## config.mk

```make
export PLATFORM = asap7
export DESIGN_NAME = subset_scan_ctrl
export DESIGN_NICKNAME = d
export VERILOG_FILES = /design/src/rtl/subset_scan_ctrl.sv
export SDC_FILE = /design/constraint.sdc
export NUM_CORES = 1
export LEC_CHECK = 0
export BUFFER_PORTS_ARGS = -buffer_cell BUFx2_ASAP7_75t_R
export CAP_MARGIN = 30
export CORE_MARGIN = 1.2
export CORE_UTILIZATION = 40
export CORNER = WC
export CTS_CLUSTER_DIAMETER = 40
export CTS_CLUSTER_SIZE = 14
export DETAILED_ROUTE_END_ITERATION = 16
export GPL_TIMING_DRIVEN = 0
export HOLD_SLACK_MARGIN = 5.0
export PLACE_DENSITY = 0.65
export SETUP_SLACK_MARGIN = 40.0
export SLEW_MARGIN = 20
export SYNTH_ARGS = -nofsm -noshare
export SYNTH_HDL_FRONTEND = slang
export SYNTH_SLANG_ARGS = --single-unit
```

## constraint.sdc

```tcl
# times in ps, capacitances in fF
create_clock -name clk -period 720 [get_ports clk]
set_input_delay 108 -clock clk [delete_from_list [all_inputs] [get_ports clk]]
set_output_delay 108 -clock clk [all_outputs]
set_load 2 [all_outputs]
```

## src/rtl/subset_scan_ctrl.sv

```systemverilog
// Sweeps every grid position into the Subset evaluator, one per cycle,
// and counts how many of its responses report the point as activated.
module subset_scan_ctrl #(
  parameter int GRID_W = 8,
  parameter int GRID_H = 8,
  parameter int CNT_W  = 8
) (
  input  logic             clk,
  input  logic             rst,
  input  logic             en,
  input  logic [23:0]      central,
  input  logic [23:0]      radius_square,
  input  logic [1:0]       mode,
  output logic             sub_en,
  output logic [23:0]      sub_central,
  output logic [23:0]      sub_radius_square,
  output logic [1:0]       sub_mode,
  output logic [7:0]       sub_position,
  input  logic             sub_valid,
  input  logic             sub_activated,
  output logic             busy,
  output logic             valid,
  output logic [CNT_W-1:0] candidate
);

  typedef enum logic [1:0] {
    IDLE,
    ISSUE,
    DRAIN,
    DONE
  } state_t;

  localparam logic [CNT_W-1:0] TOTAL  = CNT_W'(GRID_W * GRID_H);
  localparam logic [3:0]       X_LAST = 4'(GRID_W);

  state_t           state_q, state_d;
  logic [CNT_W-1:0] issue_cnt_q, issue_cnt_d;
  logic [CNT_W-1:0] resp_cnt_q, resp_cnt_d;
  logic [CNT_W-1:0] acc_q, acc_d;
  logic [3:0]       x_q, x_d;
  logic [3:0]       y_q, y_d;
  logic             sub_en_q, sub_en_d;
  logic [7:0]       sub_pos_q, sub_pos_d;
  logic [23:0]      sub_central_q, sub_central_d;
  logic [23:0]      sub_rsq_q, sub_rsq_d;
  logic [1:0]       sub_mode_q, sub_mode_d;
  logic             busy_q, busy_d;
  logic             valid_q, valid_d;
  logic [CNT_W-1:0] cand_q, cand_d;

  logic             resp_take;
  logic [CNT_W-1:0] resp_cnt_nx;
  logic [CNT_W-1:0] acc_nx;

  // Responses count in both ISSUE and DRAIN so a response landing on the
  // same cycle as an issue is never lost; surplus responses are dropped.
  always_comb begin
    resp_take   = (state_q == ISSUE || state_q == DRAIN) && sub_valid &&
                  (resp_cnt_q != TOTAL);
    resp_cnt_nx = resp_cnt_q + {{(CNT_W-1){1'b0}}, resp_take};
    acc_nx      = acc_q + {{(CNT_W-1){1'b0}}, resp_take & sub_activated};
  end

  always_comb begin
    state_d       = state_q;
    issue_cnt_d   = issue_cnt_q;
    resp_cnt_d    = resp_cnt_q;
    acc_d         = acc_q;
    x_d           = x_q;
    y_d           = y_q;
    sub_en_d      = 1'b0;
    sub_pos_d     = sub_pos_q;
    sub_central_d = sub_central_q;
    sub_rsq_d     = sub_rsq_q;
    sub_mode_d    = sub_mode_q;
    busy_d        = busy_q;
    valid_d       = 1'b0;
    cand_d        = cand_q;

    case (state_q)
      IDLE: begin
        if (en) begin
          sub_central_d = central;
          sub_rsq_d     = radius_square;
          sub_mode_d    = mode;
          issue_cnt_d   = '0;
          resp_cnt_d    = '0;
          acc_d         = '0;
          x_d           = 4'd1;
          y_d           = 4'd1;
          busy_d        = 1'b1;
          state_d       = ISSUE;
        end
      end

      ISSUE: begin
        resp_cnt_d = resp_cnt_nx;
        acc_d      = acc_nx;
        if (issue_cnt_q != TOTAL) begin
          sub_en_d    = 1'b1;
          sub_pos_d   = {x_q, y_q};
          issue_cnt_d = issue_cnt_q + 1'b1;
          if (x_q == X_LAST) begin
            x_d = 4'd1;
            y_d = y_q + 4'd1;
          end else begin
            x_d = x_q + 4'd1;
          end
        end else if (resp_cnt_nx == TOTAL) begin
          valid_d = 1'b1;
          cand_d  = acc_nx;
          state_d = DONE;
        end else begin
          state_d = DRAIN;
        end
      end

      DRAIN: begin
        resp_cnt_d = resp_cnt_nx;
        acc_d      = acc_nx;
        if (resp_cnt_nx == TOTAL) begin
          valid_d = 1'b1;
          cand_d  = acc_nx;
          state_d = DONE;
        end
      end

      DONE: begin
        busy_d  = 1'b0;
        state_d = IDLE;
      end

      default: state_d = IDLE;
    endcase
  end

  always_ff @(posedge clk or posedge rst) begin
    if (rst) begin
      state_q       <= IDLE;
      issue_cnt_q   <= '0;
      resp_cnt_q    <= '0;
      acc_q         <= '0;
      x_q           <= '0;
      y_q           <= '0;
      sub_en_q      <= 1'b0;
      sub_pos_q     <= '0;
      sub_central_q <= '0;
      sub_rsq_q     <= '0;
      sub_mode_q    <= '0;
      busy_q        <= 1'b0;
      valid_q       <= 1'b0;
      cand_q        <= '0;
    end else begin
      state_q       <= state_d;
      issue_cnt_q   <= issue_cnt_d;
      resp_cnt_q    <= resp_cnt_d;
      acc_q         <= acc_d;
      x_q           <= x_d;
      y_q           <= y_d;
      sub_en_q      <= sub_en_d;
      sub_pos_q     <= sub_pos_d;
      sub_central_q <= sub_central_d;
      sub_rsq_q     <= sub_rsq_d;
      sub_mode_q    <= sub_mode_d;
      busy_q        <= busy_d;
      valid_q       <= valid_d;
      cand_q        <= cand_d;
    end
  end

  assign sub_en            = sub_en_q;
  assign sub_position      = sub_pos_q;
  assign sub_central       = sub_central_q;
  assign sub_radius_square = sub_rsq_q;
  assign sub_mode          = sub_mode_q;
  assign busy              = busy_q;
  assign valid             = valid_q;
  assign candidate         = cand_q;

endmodule

```

==> results.md, run 1 <==
- Post-cts resize count: 0
- Cell Pwr Density: 7100 nW/um^2
- Clock power frac: 0.117
- M3 Routed Length: around 690 microns
- Chip Width: 15.9 microns
- Adder-cell share of the synthesized area: 0
- Tmin final: 515 ps
- Worst IR Drop VDD: ~2 mV
- Worst path arrival time: 577 ps
- Fmax: a little under 2 GHz
- Switching power: 0.244 mW
- Clock sinks: 103
- Final setup fails: 0
- Comb power frac: 0.506
- GP Congestion: 0.552
- Fin Setup TNS: 0 ps
- Io pins: 124
- Number of hold buffers added after CTS: 0
- Final Hold Vio Count: 0
- CP required: 782 ps
- Drt wl/cell: 1.74 microns
- Slew margin rel.: 0.702
- Netlist cell types: 36
- Outcome: finished, final reports clean
- CTS Buf Count: 9
- Pleak: approximately 850 nW
- CTS tree: built
- DR vias: 4944
- Reg power frac: 0.378
- Total power: 0.653 mW
- # diodes: 0
- Post-DRT Antenna Nets: 0
- FILL cells: 959
- Worst slew pin tran: 95.4 ps
- H-Tree Depth: 3
- Gr usage total: 0.0716
- Syn-to-layout area delta: 26.2%
- Die Span Y: roughly 16 microns
- DP HPWL: 1120 microns
- Clock skew: around 7.5 ps
- Worst Path Max Fanout: 10
- DRC viols: 0
- Internal: 0.408 mW
- CTS clk-pin slew, worst paths: 44 ps
- Pin count of the biggest net entering global routing: 31
- Final worst-path cycle share: 0.715
- # rows: 49
- 1st-iter DRT viols: 144
- Area leader, netlist: DFFASRHQNx1
- Final nets: 778
- Placed insts: between 800 and 900
- M4 wire len: 131 microns
- Worst min-delay path class: primary input to async pin
- Total routed wirelength: roughly 1400 microns
- Synth Cell Area: around 73 sq um
- Vias in the first global route: between 4000 and 5000
- Layout cell share with drive strength beyond 1: 0.386
- Port Buffer Count: 123
- Via density: roughly 6.0
- Starting density of the core: 0.410
- Post-synthesis xor/xnor area fraction: 0.0334
- Startpoint types: flip-flop
- CP Capture Type: flip-flop
- Final-report max-slew violation count: 0
- Main combinational cell family by area after synthesis: simple AND/OR/NAND/NOR gates
- First-pass GRT wire length: roughly 2300 microns
- Full die area: 253 sq um
- DR pass1 iterations: 4
- Clk Tree Root Cell: BUFx4
- Switching share of power: 0.374
- DRT M2 WL: around 550 microns
- Final std cells w/o fill: 826
- Synth top area share: 0.535
- RSZ-0062 raised after global routing: false
- Mapped Cells: between 400 and 500
- Post-DP Area: 90.2 sq um
- Final Instance Area: 92.1 sq um
- Crit path kind: flip-flop to flip-flop
- Maximum clock path buffer count: 2
- Clock Latency Late Sink: 97 ps
- Synthesized flop and latch total: roughly 100
- Area contributors post-synth: DFFASRHQNx1, OA21x2, NAND2x1, INVx1, XOR2x2
- Mean Syn Cell Area: between 0.15 and 0.2 sq um
- Post-CTS Setup Bufs: 0
- Simple-Gate Fraction of Synth Area: 0.186
- Compound-gate portion of the synthesized area: 0.161
- Max cap viols: 0
- Sequential area share after synthesis: 0.535
- GR Overflow Total: 0
- Core area: between 150 and 200 sq um
- Hold_ws: 21.4 ps
- Syn. warnings: 1
-- cell families after synthesis --
group / after synthesis
xor gates and xnor gates: 15
and+or+nand+nor: 149
AOI/OAI and AO/OA: 110
buffers and inverters: 106
DFF: 103
other: 1
-- worst paths after layout --
path	startpoint	end	slack [ps]	depth (start not counted)
max	state_q[1]$_DFFE_PP0P_	acc_q[7]$_DFFE_PP0P_	205	7
min	rst	sub_central[12]$_DFFE_PP0P_	21	2
min reg2reg	candidate[2]$_DFFE_PP0P_	candidate[2]$_DFFE_PP0P_	84	1
max reg2reg	state_q[1]$_DFFE_PP0P_	acc_q[7]$_DFFE_PP0P_	205	7
max in group asynchronous	rst	sub_position[2]$_DFFE_PP0P_	556	4
min in group clk	radius_square[22]	sub_radius_square[22]$_DFFE_PP0P_	36	2
-- synth_stat cells (all sizes together) --
cell and count:
XOR2 9, AO211 1, NAND2 73, OA211 1
AO22 2, AND4 5, NOR3 1, OAI22 8
OAI21 7, INV 83, NOR2 11, AND5 1
AND3 10, NAND3 1, OR3 16, OR4 4
OA21 72, DFFASRHQN 103, AOI22 1, AO21 15
OR5 4, TIEHI 1, AND2 14, XNOR2 6
AOI21 3, OR2 9, BUF 23
-- critical path: stages, from the launching register on --
cell and delay, ps:
DFFASRHQNx1 112, BUFx12f 41, XOR2x2 63, NAND2x1 35, OR4x1 90, OR3x1 68
XNOR2x1 45, OAI22x1 24
-- per-layer routing --
metal / part of all wire / track usage
M2: 0.38 / 0.154
M3: 0.48 / 0.140
M5: 0.049 / 0.0292
M6: 0 / 0
M4: 0.091 / 0.0282
M7: 0 / 0
-- power groups by stage --
stage               registers (mW)  logic [mW]  clock network (mW)
finish                       0.247       0.330              0.0763
global route                 0.251       0.349              0.0815
CTS                          0.247       0.334              0.0778
detailed placement           0.251       0.333                   0
global placement             0.251       0.328                   0
floorplan                    0.246       0.256                   0
-- metrics by stage --
stage               setup WS (ps)   util
detailed placement            213  0.507
CTS                           207  0.517
finish                        205  0.517
global placement            -45.2  0.502
floorplan                     128      -
global route                  192  0.517
-- layout by cell type (no fill, tap or decap), types with 14 or more instances in the layout --
master / netlist / final
TIEHIx1: 1 / 103
BUFx2: 16 / 140
AO21x1: 15 / 15
OR3x1: 16 / 16
INVx1: 81 / 80
DFFASRHQNx1: 103 / 103
OA21x2: 72 / 72
NAND2x1: 73 / 73
AND2x2: 14 / 14
-- registers in the layout (all words and copies together) (netlist names) --
| signal | cells |
|---|---|
| state_q | 2 |
| valid | 1 |
| busy | 1 |
| issue_cnt_q | 8 |
| sub_en | 1 |
| y_q | 4 |
| sub_mode | 2 |
| resp_cnt_q | 8 |
| acc_q | 8 |
| sub_radius_square | 24 |
| x_q | 4 |
| candidate | 8 |
| sub_position | 8 |
| sub_central | 24 |
-- layout make-up --
cell class / count / area (sq um) / area share
buffer: 23 / 2.42 / 0.0263
clock buffer: 13 / 1.55 / 0.0168
clock inverter: 3 / 0.292 / 0.00317
inverter: 83 / 3.70 / 0.0402
multi-input combinational: 274 / 27.8 / 0.302
sequential: 103 / 39.0 / 0.424
tap: 98 / 2.86 / 0.0310
tie: 103 / 4.51 / 0.0489
timing repair buffer: 126 / 9.93 / 0.108
(Power assumes the default switching activity.)
==> inputs of run 2 (changes only) <==
==> constraint.sdc (replaced) <==
# times in ps, capacitances in fF
create_clock -name clk -period 540 [get_ports clk]
set_input_delay 81 -clock clk [delete_from_list [all_inputs] [get_ports clk]]
set_output_delay 81 -clock clk [all_outputs]
set_load 2 [all_outputs]
==> run 2 against run 1 <==
  * Register-to-register slack got worse by 160 ps
  * Hold slack got worse by 6.6 ps
  * Sequential power increased by 33%
  * Final cell count increased by 7.3%
  * Maximum frequency increased by 4.4%
  * Wire length increased by 4.1%
  * Setup slack got worse by 160 ps
  * Sequential share of layout area decreased by 2.0 points
  * Clock skew decreased by 0.31 ps
  * Critical path type unchanged
==> results.md, run 2 (same netlist as run 1, synthesis figures left out) <==
- Outcome: finished, final reports clean
- Final Instance Area: 96.7 sq um (+5.0%)
- RSZ-0062 raised after global routing: false
- Port Buffer Count: 123 (unchanged)
- Setup WS pre-CTS: 31.4 ps (-181 ps)
- Syn-to-layout area delta: 32.5%
- Cell Pwr Density: 9060 nW/um^2 (+28%)
- Slowest cell on crit path: DFFASRHQNx1
- Layout cell share with drive strength beyond 1: 0.434 (+0.0480)
- Worst IR Drop VDD: 2.55 mV (+26%)
- Io pins: 124 (unchanged)
- # diodes: 0 (unchanged)
- Final Hold Vio Count: 0 (unchanged)
- CTS tree: built
- Crit path max-delay family: simple AND/OR/NAND/NOR gates
- GR Overflow Total: 0 (unchanged)
- Worst Path Max Fanout: 10 (unchanged)
- CTS Buf Count: 9 (unchanged)
- 1st-iter DRT viols: 133 (-7.6%)
- Worst min-delay path class: primary input to async pin
- Clk Tree Root Cell: BUFx4
- M3 Use GR: 0.142 (+0.00121)
- Most frequent cells in the layout: BUFx2, DFFASRHQNx1, TIEHIx1
- Final nets: 838 (+7.7%)
- Final std cells w/o fill: 886 (+7.3%)
- Core area: 178 sq um (unchanged)
- Critical path buffers and inverters: 2 (+1)
- Die Span Y: 15.9 microns (unchanged)
- DR vias: 5290 (+7.0%)
- Tmin final: 493 ps (-21.7 ps)
- Setup ws final: 47.0 ps (-158 ps)
- Hold_ws: 14.8 ps (-6.63 ps)
- Full die area: 253 sq um (unchanged)
- Gr usage total: 0.0735 (+0.00190)
- Max cap viols: 0 (unchanged)
- Leading cell type in the layout, fill and taps excluded: BUFx2
- Reg-to-reg startpoint: resp_cnt_q[4]$_DFFE_PP0P_
- Final worst-path cycle share: 0.913 (+0.198)
- Slew margin rel.: 0.688 (-0.0145)
- Drt wl/cell: 1.69 microns (-3.0%)
- DR pass1 iterations: 3 (-1)
- Vias in the first global route: 4923 (+1.9%)
- Worst path arrival time: 563 ps (-14 ps)
- Slowest stage delay, CP: 125 ps (+13 ps)
- Fin Setup TNS: 0 ps (unchanged)
- DP HPWL: 1120 microns (-0.37%)
- Total routed wirelength: 1500 microns (+4.1%)
- Maximum clock path buffer count: 2 (unchanged)
- CTS clk-pin slew, worst paths: 49 ps (+5 ps)
- Worst slew pin tran: 100 ps (+4.63 ps)
- Starting density of the core: 0.410 (unchanged)
- FILL cells: 943 (-1.7%)
- Clock Latency Late Sink: 98 ps (about the same)
- CP Capture Type: flip-flop
- M2 usage: 0.164 (+0.0103)
- First-pass GRT wire length: 2380 microns (+2.8%)
- Chip Width: 15.9 microns (unchanged)
- Final setup fails: 0 (unchanged)
- Clock sinks: 103 (unchanged)
- H-Tree Depth: 3 (unchanged)
- Clock skew: 7.22 ps (-0.311 ps)
- Most Used Layer, Global Route: M2
- GP Congestion: 0.556 (+0.71%)
- Post-DP Area: 90.2 sq um (about the same)
- Fmax: 2.03 GHz (+4.4%)
- # rows: 49 (unchanged)
- Fin util: 0.543 (+0.0259)
- Startpoint types: flip-flop
- Pleak: 911 nW (+6.6%)
- Crit path cell chain: OR2x4 -> OR5x1 -> OAI22x1 -> AND3x1 -> BUFx6f -> BUFx12f -> NOR2x2 -> AOI21x1
- Setup crit start: resp_cnt_q[4]$_DFFE_PP0P_
- CP required: 610 ps (-172 ps)
- DRC viols: 0 (unchanged)
- M4 Use GR: 0.0275 (-0.000789)
- Total power: 0.876 mW (+34%)
- Placed insts: 809 (-0.12%)
- Post-DRT Antenna Nets: 0 (unchanged)
- Crit path kind: flip-flop to flip-flop
- Final-report max-slew violation count: 0 (unchanged)
- Pin count of the biggest net entering global routing: 46 (+48%)
- Via density: 5.97 (-0.25%)
==> run 2: layout make-up <==
type | instances | area, sq um | area share
sequential | 103 | 39.0 | 0.404
multi-input combinational | 274 | 27.8 | 0.287
timing repair buffer | 186 | 14.3 | 0.148
tie | 103 | 4.51 | 0.0466
inverter | 83 | 3.73 | 0.0386
tap | 98 | 2.86 | 0.0296
buffer | 23 | 2.43 | 0.0252
clock inverter | 7 | 1.08 | 0.0112
clock buffer | 9 | 0.919 | 0.00950
==> run 2: metal layers <==
layer | vias up | routed length, microns
M3 | 268 | 729
M4 | 81 | 119
M7 | - | 0
M5 | 0 | 69
M1 | 2024 | -
M6 | 0 | 0
M2 | 2917 | 581
==> run 2: tightest hold or removal path, stage by stage <==
cell	delay, ps
BUFx2	23
BUFx2	33
INVx6	25
==> run 2: worst paths after layout <==
check / cells after the start / to / slack [ps]
min in group clk: 3 / sub_central[0]$_DFFE_PP0P_ / 32
worst max register to register: 8 / candidate[7]$_DFFE_PP0P_ / 47
max in group asynchronous: 4 / sub_position[7]$_DFFE_PP0P_ / 420
worst min register to register: 1 / candidate[2]$_DFFE_PP0P_ / 84
worst min-delay path: 3 / sub_central[17]$_DFFE_PP0P_ / 15
worst max-delay path: 8 / candidate[7]$_DFFE_PP0P_ / 47
==> run 2: what timing repair did <==
item                                    CTS  global route
gates cloned                              0             0
endpoints found under the setup margin    3             8
hold buffers                             16            35
endpoints found under the hold margin    29            35
gates resized for setup                   1             3
pin swaps                                 1             1
setup buffers                             1             9
==> run 2: power by group <==
group / switching (mW) / internal, mW
Clock: 0.0637 / 0.0301
Combinational: 0.216 / 0.237
Sequential: 0.0548 / 0.273
Total: 0.335 / 0.540
